File: config.mk
export PLATFORM = ihp-sg13g2
export DESIGN_NAME = latch_bank_ctrl
export DESIGN_NICKNAME = d
export VERILOG_FILES = /design/src/rtl/latch_bank_ctrl.sv
export SDC_FILE = /design/constraint.sdc
export NUM_CORES = 1
export LEC_CHECK = 0
export ABC_CLOCK_PERIOD_IN_PS = 3000
export BUFFER_PORTS_ARGS = -buffer_cell sg13g2_buf_2
export CORE_ASPECT_RATIO = 0.8
export CORE_UTILIZATION = 56
export CTS_CLUSTER_DIAMETER = 30
export DETAILED_ROUTE_END_ITERATION = 10
export PLACE_DENSITY = 0.88
export SLEW_MARGIN = 40
export SYNTH_ARGS = -nofsm -noshare
export SYNTH_HDL_FRONTEND = slang
export SYNTH_SLANG_ARGS = --single-unit
File: constraint.sdc
create_clock -name clk -period 3 [get_ports clk]
set_clock_uncertainty 0.2 [all_clocks]
set_input_delay 0.75 -clock clk [delete_from_list [all_inputs] [get_ports clk]]
set_output_delay 0.75 -clock clk [all_outputs]
set_load 0.005 [all_outputs]
File: src/rtl/latch_bank_ctrl.sv
// Bus-side controller for a bank of chip-selected 8-bit latches: one request at a time,
// one-hot cs decode, we/oe sequencing and a held response on a valid/ready port.
module latch_bank_ctrl #(
    parameter int unsigned NUM_BANKS = 4,
    parameter int unsigned AW        = 2,
    parameter int unsigned RD_WAIT   = 1
) (
    input  logic                 clk,
    input  logic                 rst_n,
    input  logic                 req_valid_i,
    output logic                 req_ready_o,
    input  logic                 req_write_i,
    input  logic [AW-1:0]        req_addr_i,
    input  logic [7:0]           req_wdata_i,
    output logic                 rsp_valid_o,
    input  logic                 rsp_ready_i,
    output logic [7:0]           rsp_rdata_o,
    output logic                 rsp_err_o,
    output logic [NUM_BANKS-1:0] cs_o,
    output logic                 we_o,
    output logic                 oe_o,
    output logic [7:0]           di_o,
    input  logic [7:0]           bus_dout_i
);

    typedef enum logic [1:0] {StIdle, StWr, StRd, StRsp} state_e;

    localparam logic [3:0] RdLast = 4'(RD_WAIT);

    state_e                state_q, state_d;
    logic                  req_ready_q, req_ready_d;
    logic                  rsp_valid_q, rsp_valid_d;
    logic [7:0]            rsp_rdata_q, rsp_rdata_d;
    logic                  rsp_err_q, rsp_err_d;
    logic [NUM_BANKS-1:0]  cs_q, cs_d;
    logic                  we_q, we_d;
    logic                  oe_q, oe_d;
    logic [7:0]            di_q, di_d;
    logic [3:0]            cnt_q, cnt_d;

    logic [31:0]           addr_ext;
    logic                  addr_ok;
    logic [NUM_BANKS-1:0]  addr_onehot;

    assign addr_ext = 32'(req_addr_i);
    assign addr_ok  = (addr_ext < NUM_BANKS);

    always_comb begin
        addr_onehot = '0;
        for (int unsigned i = 0; i < NUM_BANKS; i++) begin
            addr_onehot[i] = (addr_ext == i);
        end
    end

    always_comb begin
        state_d     = state_q;
        req_ready_d = req_ready_q;
        rsp_valid_d = rsp_valid_q;
        rsp_rdata_d = rsp_rdata_q;
        rsp_err_d   = rsp_err_q;
        cs_d        = cs_q;
        we_d        = we_q;
        oe_d        = oe_q;
        di_d        = di_q;
        cnt_d       = cnt_q;

        unique case (state_q)
            StIdle: begin
                if (req_valid_i && req_ready_q) begin
                    req_ready_d = 1'b0;
                    if (!addr_ok) begin
                        // Out-of-range target: answer immediately, never touch the bus.
                        state_d     = StRsp;
                        rsp_valid_d = 1'b1;
                        rsp_err_d   = 1'b1;
                        rsp_rdata_d = 8'h00;
                    end else if (req_write_i) begin
                        state_d = StWr;
                        cs_d    = addr_onehot;
                        we_d    = 1'b1;
                        di_d    = req_wdata_i;
                    end else begin
                        state_d = StRd;
                        cs_d    = addr_onehot;
                        oe_d    = 1'b1;
                        cnt_d   = 4'd0;
                    end
                end
            end
            StWr: begin
                state_d     = StRsp;
                cs_d        = '0;
                we_d        = 1'b0;
                di_d        = 8'h00;
                rsp_valid_d = 1'b1;
                rsp_err_d   = 1'b0;
                rsp_rdata_d = 8'h00;
            end
            StRd: begin
                if (cnt_q == RdLast) begin
                    state_d     = StRsp;
                    cs_d        = '0;
                    oe_d        = 1'b0;
                    rsp_valid_d = 1'b1;
                    rsp_err_d   = 1'b0;
                    rsp_rdata_d = bus_dout_i;
                end else begin
                    cnt_d = cnt_q + 4'd1;
                end
            end
            StRsp: begin
                if (rsp_ready_i) begin
                    state_d     = StIdle;
                    rsp_valid_d = 1'b0;
                    rsp_err_d   = 1'b0;
                    rsp_rdata_d = 8'h00;
                    req_ready_d = 1'b1;
                end
            end
            default: begin
                state_d     = StIdle;
                req_ready_d = 1'b1;
                rsp_valid_d = 1'b0;
                rsp_err_d   = 1'b0;
                rsp_rdata_d = 8'h00;
                cs_d        = '0;
                we_d        = 1'b0;
                oe_d        = 1'b0;
                di_d        = 8'h00;
            end
        endcase
    end

    always_ff @(posedge clk or negedge rst_n) begin
        if (!rst_n) begin
            state_q     <= StIdle;
            req_ready_q <= 1'b1;
            rsp_valid_q <= 1'b0;
            rsp_rdata_q <= 8'h00;
            rsp_err_q   <= 1'b0;
            cs_q        <= '0;
            we_q        <= 1'b0;
            oe_q        <= 1'b0;
            di_q        <= 8'h00;
            cnt_q       <= 4'd0;
        end else begin
            state_q     <= state_d;
            req_ready_q <= req_ready_d;
            rsp_valid_q <= rsp_valid_d;
            rsp_rdata_q <= rsp_rdata_d;
            rsp_err_q   <= rsp_err_d;
            cs_q        <= cs_d;
            we_q        <= we_d;
            oe_q        <= oe_d;
            di_q        <= di_d;
            cnt_q       <= cnt_d;
        end
    end

    assign req_ready_o = req_ready_q;
    assign rsp_valid_o = rsp_valid_q;
    assign rsp_rdata_o = rsp_rdata_q;
    assign rsp_err_o   = rsp_err_q;
    assign cs_o        = cs_q;
    assign we_o        = we_q;
    assign oe_o        = oe_q;
    assign di_o        = di_q;

endmodule

Word-level counts from Yosys, hierarchy flattened
Cells that the tools add are included.
W data, S select, Z words.
{ "totals": {"reg_bits": 31, "latch_bits": 0, "mem_bits_rw": 0, "romBits": 0, "elab_cells": 83, "memories": 0} }
{ "op_classes": {"n_addsub": 1, "multipliers": 0, "n_div": 0, "n_lt_le_gt_ge": 1, "eq_ne": 15, "n_shift": 0, "mux": 42, "n_bitwise": 0, "n_reduce_logical": 14} }
{ "op_table": {"columns": ["operator", "n"], "rows": [
  ["$mux W8", 7],
  ["$logic_not A32 Y1", 1],
  ["$pmux W8 S4", 1],
  ["$mux W4", 7],
  ["$ne A2 B2 Y1 const B", 8],
  ["$pmux W8 S2", 1],
  ["$mux W1", 13],
  ["$pmux W4 S3", 1],
  ["$reduce_and A4 Y1", 3],
  ["$mux W2", 5],
  ["$reduce_and A5 Y1", 2],
  ["$eq A2 B2 Y1 const B", 4],
  ["$pmux W1 S4", 2],
  ["$pmux W2 S4", 1],
  ["$pmux W4 S2", 1],
  ["$pmux W1 S2", 3],
  ["$reduce_and A3 Y1", 2],
  ["$reduce_bool A2 Y1", 3],
  ["$add A4 B1 Y4 const B", 1],
  ["$eq A2 B1 Y1 const B", 2],
  ["$eq A4 B1 Y1 const B", 1],
  ["$lt A2 B3 Y1 const B", 1],
  ["$reduce_bool A3 Y1", 1],
  ["$logic_not A2 Y1", 1],
  ["$logic_and A1 B1 Y1", 1]
]} }

Longest topological paths before layout
Gate-level depths: netlist of run 1.
{ "depth": {"word_depth": 4, "ltp_mapped": 5, "mapped_depth_nobuf": 4} }

Worst setup path before layout of run 1
OpenSTA, ideal clock, no wires.
{ "synth_timing": {"kind": "input-to-reg", "from": "in req_valid_i", "to": "reg di_q[0], in the netlist di_o[0]", "setup_ns": 0.119, "arrival_ns": 1.220, "required_time_ns": 2.681, "setup_slack_ns": 1.461, "stages": 4, "path_buffers": 1, "cell_sequence": "nand3b_1 > a21o_1 > buf_1 > a21o_1"} }
{ "synth_between": {"elab_chain_cells": 3} }
{ "synth_lines": {"columns": ["item", "line_no", "rtl"], "rows": [
  ["start: declaration", "10", "input logic req_valid_i,"],
  ["$logic_and A1 B1 Y1", "69", "if (req_valid_i && req_ready_q) begin"],
  ["$ne A2 B2 Y1 (no line)", null, null],
  ["$reduce_and A4 Y1 (no line)", null, null],
  ["end signal: assignment", "155", "di_q <= di_d;"],
  ["end: declaration", "38", "logic [7:0] di_q, di_d;"]
]} }
Every way passes these cells.
A chain may end at the register's enable or synchronous reset.

Final worst setup path of run 1
{ "layout_timing": {"from": "reg req_ready_q, in the netlist req_ready_o", "to": "out req_ready_o"} }
{ "layout_lines": {"columns": ["item", "line_no", "rtl"], "rows": [
  ["start: declaration", "31", "logic req_ready_q, req_ready_d;"],
  ["start signal: assignment", "148", "req_ready_q <= req_ready_d;"],
  ["end: declaration", "11", "output logic req_ready_o,"]
]} }
No word-level cell between the ends.

==> results of run 1 <==
[final cells by class]
class | instances | area [um^2]
flip-flops and latches | 31 | 1520
clock inverters | 1 | 5.44
inverters | 10 | 54.4
multi-input cells | 112 | 1140
repair buffers | 58 | 506
fillers | 218 | 1370
clock buffers | 9 | 131
[how the worst min path moves through the flow]
stage / slack [ns] / cells past startpoint / end / startpoint
after detailed placement: 0.08 / 2 / rsp_err_o / rsp_err_o
after global routing: 0.10 / 2 / rsp_err_o / rsp_err_o
after floorplan: 0.05 / 2 / rsp_err_o / rsp_err_o
after global placement: 0.06 / 2 / rsp_err_o / rsp_err_o
after CTS: 0.1 / 2 / rsp_err_o / rsp_err_o
final: 0.09 / 2 / rsp_err_o / rsp_err_o
[flip-flops by register name, summed over array words and instances (netlist names)]
signal,flops
we_o,1
rsp_err_o,1
cs_o,4
state_q,2
req_ready_o,1
oe_o,1
rsp_valid_o,1
rsp_rdata_o,8
di_o,8
cnt_q,4
[layout by cell type (no fill, tap or decap)]
cell / count
nor3_1: 4
nand2_1: 12
a21oi_2: 1
buf_4: 9
buf_2: 47
nor2b_1: 5
and2_1: 9
or3_1: 2
nor3_2: 1
nor2_1: 10
nand2b_2: 1
a22oi_1: 4
mux2_1: 2
nand3_1: 9
a221oi_1: 1
nand3b_1: 2
dfrbpq_1: 31
nand2b_1: 2
buf_1: 11
or2_1: 1
a21oi_1: 6
nor4_2: 1
o21ai_1: 14
inv_1: 11
a21o_1: 25
[worst reg2reg max path, stage by stage, from the launching register on]
cell	delay [ns]
dfrbpq_1	0.26
buf_1	0.19
nor2b_1	0.33
nand3_1	0.16
o21ai_1	0.06
a21o_1	0.09
[metal layers]
layer / vias to the layer above / GRT usage (%)
Metal4: 0 / 0
Metal3: 24 / 10.2
Metal1: 700 / -
Metal2: 635 / 21.4
Metal5: - / 0
[power by group through the flow]
stage | sequential (mW) | combinational, mW | clock [mW]
finish | 0.806 | 0.392 | 0.205
global route | 0.819 | 0.437 | 0.228
CTS | 0.806 | 0.393 | 0.210
detailed placement | 0.812 | 0.391 | 0
global placement | 0.803 | 0.366 | 0
floorplan | 0.795 | 0.251 | 0
[through the flow]
step	area (um^2)	hold slack, ns	total power [mW]
after floorplan	2780	0.0531	1.05
after global placement	3220	0.0589	1.17
after detailed placement	3220	0.0792	1.20
after CTS	3360	0.0955	1.41
after global routing	3360	0.102	1.48
final	3360	0.0948	1.40
[cells by family (layout without fill, tap and decap cells)]
| group | Yosys count | after routing | share of synthesized area, % |
|---|---|---|---|
| buf+inv | 17 | 78 | 4.37 |
| mux | 2 | 2 | 1.30 |
| simple gates | 59 | 59 | 19.2 |
| flops | 31 | 31 | 54.6 |
| compound gates | 51 | 51 | 20.5 |
==> results.toml, run 1 <==
[clock_tree]
htreeDepth = 3
clkTransAtPathRegs_ns = 0.04
cts_tree = "built"
ctsHoldBuffers = 0
clock-sinks = 31
clk_latency_ns = 0.21
cts_made_buffers = 9
post_cts.repair.setup_buffers = 0
cts_resized = 0
cts-root-buf = "buf_4"
clock_path_buffers = 2

[placed_design]
hpwl_mm = 4.62
place_inst = 211
pre_cts_ws_ns = 1.21
gp_congestion = 0.515
port_buffers = 47

[timing]
rsz0062_at_grt = "false"
min_period_over_period_pct = 53.3
drv_fanout = 0
slew_headroom_pct = 85.7
worstMarginPinSlew_ns = 0.359
fin_ws_ns = 1.40
slew_viol_final = 0
hold_viol = 0
timing.fmax_mhz = 625
finalCriticalPeriod_ns = 1.60
finalSetupTns_ns = 0
final-setup-viol-count = 0

[critical_path]
cp_max_fo = 6
crit_end = "req_ready_o"
crit_cells = 2
path_cells = "inv_1 > buf_2"
start_kind = "flop"
crit_family = "flip-flops"
timing.rr.start = "state_q[0]"
path_buf_inv = 2
r2r_end = "rsp_rdata_o[6]"
critPathRequiredTime_ns = 2.05
crit_start = "req_ready_o"
crit_arrival_ns = 0.65
reg2regPathDepth = 5
endpoint_kind = "output pin"
cp_slowest_stage_delay_ns = 0.25
cpMaxStageDelayCell = "dfrbpq_1"
critPathKind = "flop to output pin"
ff2ff_setup_slack_ns = 1.58

[yosys]
synth_fp_nets = 183
ys_seq_area_share_pct = 54.6
synth_top_cell_area_share_pct = 54.6
yosys_warnings = 1
synth.cell_area_um2 = 2780
synth_top_area_cell = "dfrbpq_1"
postSynthAreaPerCell_um2 = 17.4
yosysUniqueCellTypes = 25
synth.most_common_cell = "dfrbpq_1"
syn_inst = 160
ys_ff_latch = 31
ys_top_cells_by_count = "dfrbpq_1 (31), a21o_1 (25), o21ai_1 (14)"
synth_area_leaders = "dfrbpq_1 (55%), a21o_1 (11%), o21ai_1 (4.6%), nand2_1 (3.1%), and2_1 (2.9%)"
yosys_most_used_dff = "dfrbpq_1"

[route]
ant_nets = 0
num_vias = 1359
routed_wl_mm = 5.78
drtPass1Iterations = 4
routed-wl-metal4_um = 151
drtIter0Drc = 96
wirelength_metal2_mm = 3.50
wl_metal3_mm = 2.12
wl_per_cell_um = 26.1
topRoutingLayerUsed = "Metal4"
post-route-drc-count = 0
viasPerCell = 6.15

[worst_hold_path]
hold_path_class = "flop to flop"

[final_layout]
utilization_pct = 71.0
final_cells = 221
drive_above_1_share_pct = 27.1
area_growth_pct = 20.7
final_nets = 245
diodes = 0

[floorplanning]
die_h_um = 98.1
core_area_um2 = 4730
num_tap_cells = 0
ioPinCount = 48
rows = 16
start_util_pct = 58.8
die_w_um = 114
die_area_um2 = 11200

[grt]
grt_pass1_wl_mm = 8.95
grt_pass1_vias = 1333
antenna_found_initial = 0
grt-ovfl-total = 0
grt_util_all_layers_pct = 7.54
grt_max_degree = 9

[pwr]
p_leak_nw = 108
p_int_mw = 1.03
switching_share_pct = 26.9
p_per_area_nw_per_um2 = 418
switchingPower_uw = 377
p_comb_share_pct = 28.0
ir_drop_mv = 3.54
sequentialPowerShare_pct = 57.4
pwr-share-clk_pct = 14.6

[run]
maxCapViolations = 0

[run_status]
outcome = "finished clean"
(Power assumes the default switching activity.)
==> run 2: changes to the inputs <==
--- a/config.mk
+++ b/config.mk
@@ -5,13 +5,13 @@
 export SDC_FILE = /design/constraint.sdc
 export NUM_CORES = 1
 export LEC_CHECK = 0
-export ABC_CLOCK_PERIOD_IN_PS = 3000
+export ABC_CLOCK_PERIOD_IN_PS = 1550
 export BUFFER_PORTS_ARGS = -buffer_cell sg13g2_buf_2
 export CORE_ASPECT_RATIO = 0.8
-export CORE_UTILIZATION = 56
+export CORE_UTILIZATION = 52
 export CTS_CLUSTER_DIAMETER = 30
 export DETAILED_ROUTE_END_ITERATION = 10
-export PLACE_DENSITY = 0.88
+export PLACE_DENSITY = 0.83
 export SLEW_MARGIN = 40
 export SYNTH_ARGS = -nofsm -noshare
 export SYNTH_HDL_FRONTEND = slang
==> constraint.sdc (replaced) <==
create_clock -name clk -period 1.55 [get_ports clk]
set_clock_uncertainty 0.2 [all_clocks]
set_input_delay 0.3875 -clock clk [delete_from_list [all_inputs] [get_ports clk]]
set_output_delay 0.3875 -clock clk [all_outputs]
set_load 0.005 [all_outputs]
==> run 2 against run 1 <==
Cell count grew 0.45%. Combinational power grew 93%. Clock-buffer cell count is the same. Power grew 94%. Register-to-register slack lost 1.3 ns. Highest routed layer unchanged. First-iteration DRC count shrank 7.3%. Clock power grew 93%. Critical path depth grew 2. Global-route usage shrank 0.14 points.
==> results.toml, run 2 (same netlist as run 1, synthesis figures left out) <==
[run_status]
outcome = "finished clean"

[grt]
grt_pass1_vias = 1402
grt_max_degree = 9
grt_pass1_wl_mm = 9.16
grt_util_all_layers_pct = 7.40
grt-ovfl-total = 0
antenna_found_initial = 0

[route]
drtIter0Drc = 89
routed-wl-metal4_um = 295
routed_wl_mm = 5.86
wl_per_cell_um = 26.4
wirelength_metal2_mm = 3.21
wl_metal3_mm = 2.36
viasPerCell = 6.31
num_vias = 1401
post-route-drc-count = 0
drtPass1Iterations = 4
ant_nets = 0

[floorplanning]
die_w_um = 117
ioPinCount = 48
num_tap_cells = 0
core_area_um2 = 4910
start_util_pct = 56.7
die_h_um = 100
die_area_um2 = 11700
rows = 16

[critical_path]
critPathRequiredTime_ns = 1.45
cp_max_fo = 8
r2r_end = "rsp_rdata_o[3]"
start_kind = "flop"
critPathKind = "flop to flop"
reg2regPathDepth = 4
endpoint_kind = "flop"
timing.rr.start = "state_q[1]"
crit_arrival_ns = 1.20
ff2ff_setup_slack_ns = 0.25

[final_layout]
final.fill_count = 247
final_nets = 246
multi_input_area_um2 = 1140
regArea_um2 = 1520
diodes = 0
drive_above_1_share_pct = 27.0
utilization_pct = 68.6
final_common_cell = "buf_2"
layout_common_cells = "buf_2 (47), dfrbpq_1 (31), a21o_1 (25)"
area_growth_pct = 20.9

[clock_tree]
cts_made_buffers = 9
post_cts.repair.setup_buffers = 0
htreeDepth = 3
cts-root-buf = "buf_4"
clkTransAtPathRegs_ns = 0.04
clock_path_buffers = 2
clk_latency_ns = 0.22
cts_resized = 0
cts_tree = "built"
ctsHoldBuffers = 0
clock-sinks = 31

[placed_design]
port_buffers = 47
pre_cts_ws_ns = 0.120
gp_congestion = 0.507
hpwl_mm = 4.58

[worst_hold_path]
min_to = "rsp_err_o"
hold_path_depth = 2
hp-start = "rsp_err_o"
hold_path_class = "flop to flop"

[pwr]
total_power_mw = 2.73
p_leak_nw = 114
p_per_area_nw_per_um2 = 810
ir_drop_mv = 6.38

[timing]
hold_viol = 0
timing.fmax_mhz = 768
worstMarginPinSlew_ns = 0.355
slew_headroom_pct = 85.8
rsz0062_at_grt = "false"
drv_fanout = 0
finalSetupTns_ns = 0
whs_ns = 0.0823
final-setup-viol-count = 0
slew_viol_final = 0
finalCriticalPeriod_ns = 1.30
min_period_over_period_pct = 84.0
fin_ws_ns = 0.248

[run]
maxCapViolations = 0
[run 2: changes by cell type in the layout (fill, tap and decap cells not counted)]
cell / delta
buf_1: +1
[run 2: layout make-up]
cell class                      instances  share of cell area [%]
Clock inverter                          1                   0.162
Clock buffer                            9                    3.88
Multi-Input combinational cell        112                    34.0
Timing Repair Buffer                   59                    15.3
Sequential cell                        31                    45.1
Inverter                               10                    1.62
[run 2: how the worst max path moves through the flow]
stage / endpoint / slack [ns] / startpoint
after floorplan: di_o[0] / 0.37 / req_valid_i
after global placement: di_o[7] / 0.22 / req_valid_i
after detailed placement: di_o[4] / 0.12 / req_valid_i
after CTS: rsp_rdata_o[3] / 0.26 / state_q[1]
after global routing: rsp_rdata_o[3] / 0.17 / cnt_q[0]
final: rsp_rdata_o[3] / 0.25 / state_q[1]
[run 2: routing by layer]
metal | vias up | track usage [%] | part of all wire [%]
Metal1 | 705 | - | -
Metal2 | 640 | 20.6 | 55
Metal3 | 56 | 10.5 | 40
Metal4 | 0 | 0.303 | 5.0
Metal5 | - | 0 | 0
[run 2: power breakdown]
group          total (mW)  switching [mW]  internal [mW]
logic               0.757           0.410          0.347
registers            1.57           0.146           1.43
clock network       0.395           0.182          0.214
total                2.73           0.738           1.99
[run 2: critical path, cell delays in order, from the launching register on]
cell and delay (ns):
dfrbpq_1 0.25, buf_1 0.20, buf_1 0.20, a21oi_2 0.17, a21o_1 0.16
[run 2: stage by stage]
stage	instances	area [um^2]
after floorplan	160	2780
after global placement	212	3230
after detailed placement	212	3230
after CTS	222	3370
after global routing	222	3370
final	222	3370
==> run 3: changes to the inputs <==
--- a/config.mk
+++ b/config.mk
@@ -5,7 +5,7 @@
 export SDC_FILE = /design/constraint.sdc
 export NUM_CORES = 1
 export LEC_CHECK = 0
-export ABC_CLOCK_PERIOD_IN_PS = 1550
+export ABC_CLOCK_PERIOD_IN_PS = 1350
 export BUFFER_PORTS_ARGS = -buffer_cell sg13g2_buf_2
 export CORE_ASPECT_RATIO = 0.8
 export CORE_UTILIZATION = 52
==> constraint.sdc (replaced) <==
create_clock -name clk -period 1.35 [get_ports clk]
set_clock_uncertainty 0.2 [all_clocks]
set_input_delay 0.3375 -clock clk [delete_from_list [all_inputs] [get_ports clk]]
set_output_delay 0.3375 -clock clk [all_outputs]
set_load 0.005 [all_outputs]
==> run 3 against run 2 <==
Flip-flop and latch count did not move. Register-to-register slack worse by 0.17 ns. Die area did not move. Sequential share of layout area fell by 0.15 points. Global-route usage down 0.53 points. First-iteration DRC count down 17%. Clock-buffer cell count did not move. Cell area rose by 0.32%. Worst hold slack about the same. Fmax rose by 2.8%.
==> results.toml, run 3 (same netlist as run 1, synthesis figures left out) <==
[placed_design]
gp_congestion = 0.509
place_inst = 213
hpwl_mm = 4.52
pre_cts_ws_ns = -0.00121
port_buffers = 47

[clock_tree]
clkTransAtPathRegs_ns = 0.04
cts_resized = 0
cts-root-buf = "buf_4"
ctsHoldBuffers = 0
post_cts.repair.setup_buffers = 0
cts_tree = "built"
cts_made_buffers = 9
clock-sinks = 31
clk_latency_ns = 0.22
htreeDepth = 3
clock_path_buffers = 2

[critical_path]
cp_max_fo = 8
ff2ff_setup_slack_ns = 0.08
crit_end = "di_o[6]"
crit_arrival_ns = 1.17
start_kind = "flop"
crit_start = "state_q[0]"
critPathRequiredTime_ns = 1.25
reg2regPathDepth = 4
timing.rr.start = "state_q[0]"
r2r_end = "di_o[6]"
endpoint_kind = "flop"
critPathKind = "flop to flop"

[final_layout]
final_nets = 247
final.fill_count = 238
utilization_pct = 68.8
regArea_um2 = 1520
multi_input_area_um2 = 1140
final_cells = 223
area_growth_pct = 21.3
diodes = 0
drive_above_1_share_pct = 27.8
layout_common_cells = "buf_2 (49), dfrbpq_1 (31), a21o_1 (25)"
final_common_cell = "buf_2"

[timing]
final-setup-viol-count = 0
hold_viol = 0
min_period_over_period_pct = 93.9
worstMarginPinSlew_ns = 0.334
timing.fmax_mhz = 789
rsz0062_at_grt = "false"
fin_ws_ns = 0.0826
drv_fanout = 0
finalCriticalPeriod_ns = 1.27
slew_headroom_pct = 86.7
whs_ns = 0.0819
slew_viol_final = 0

[floorplanning]
ioPinCount = 48
rows = 16
die_h_um = 100
die_w_um = 117
num_tap_cells = 0
start_util_pct = 56.7
die_area_um2 = 11700
core_area_um2 = 4910

[worst_hold_path]
hold_path_depth = 2
hold_path_class = "flop to flop"

[route]
drtIter0Drc = 74
routed-wl-metal4_um = 132
wl_per_cell_um = 25.3
wl_metal3_mm = 2.37
routed_wl_mm = 5.64
post-route-drc-count = 0
viasPerCell = 6.10
num_vias = 1360
ant_nets = 0
drtPass1Iterations = 4
wirelength_metal2_mm = 3.13

[grt]
grt_util_all_layers_pct = 6.87
grt_pass1_wl_mm = 8.56
grt_pass1_vias = 1350
antenna_found_initial = 0
grt_max_degree = 9
grt-ovfl-total = 0

[pwr]
p_per_area_nw_per_um2 = 928
ir_drop_mv = 6.31
p_leak_nw = 116

[run]
maxCapViolations = 0

[run_status]
outcome = "finished clean"
[run 3: cell count changes in the layout (fill, tap and decap cells not counted), sizes merged]
cell,change
buf,+1
[run 3: area by class of cell]
| cell class | count | share of cell area, % |
|---|---|---|
| multi-input combinational | 112 | 33.9 |
| clock buffer | 9 | 3.87 |
| sequential | 31 | 45.0 |
| clock inverter | 1 | 0.161 |
| inverter | 10 | 1.61 |
| timing repair buffer | 60 | 15.5 |
[run 3: power breakdown]
group	total [mW]	internal (mW)	switching [mW]
Sequential	1.80	1.64	0.165
Combinational	0.875	0.411	0.464
Clock	0.456	0.245	0.211
[run 3: worst min path at each step]
stage | from | end | slack [ns]
2_1_floorplan | rsp_err_o | rsp_err_o | 0.05
3_3_place_gp | rsp_err_o | rsp_err_o | 0.06
3_5_place_dp | rsp_err_o | rsp_err_o | 0.07
4_1_cts | rsp_err_o | rsp_err_o | 0.08
5_1_grt | rsp_err_o | rsp_err_o | 0.10
6_report | rsp_err_o | rsp_err_o | 0.08
[run 3: through the flow]
stage	power [mW]	cell area, um^2	TNS (ns)
after floorplan	2.32	2780	0
after global placement	2.62	3240	0
after detailed placement	2.69	3240	-0.00121
after CTS	3.14	3370	0
after global routing	3.30	3380	0
final	3.13	3380	0
[run 3: layer usage]
metal	up-vias	track usage [%]
Metal1	702	-
Metal2	631	18.6
Metal3	25	10.3
Metal4	2	0
Metal5	-	0
[run 3: critical path, cell delays in order (launching register included)]
cell      delay, ns
dfrbpq_1       0.25
nand2b_1       0.17
nor4_2         0.29
and2_1         0.17
a21o_1         0.07
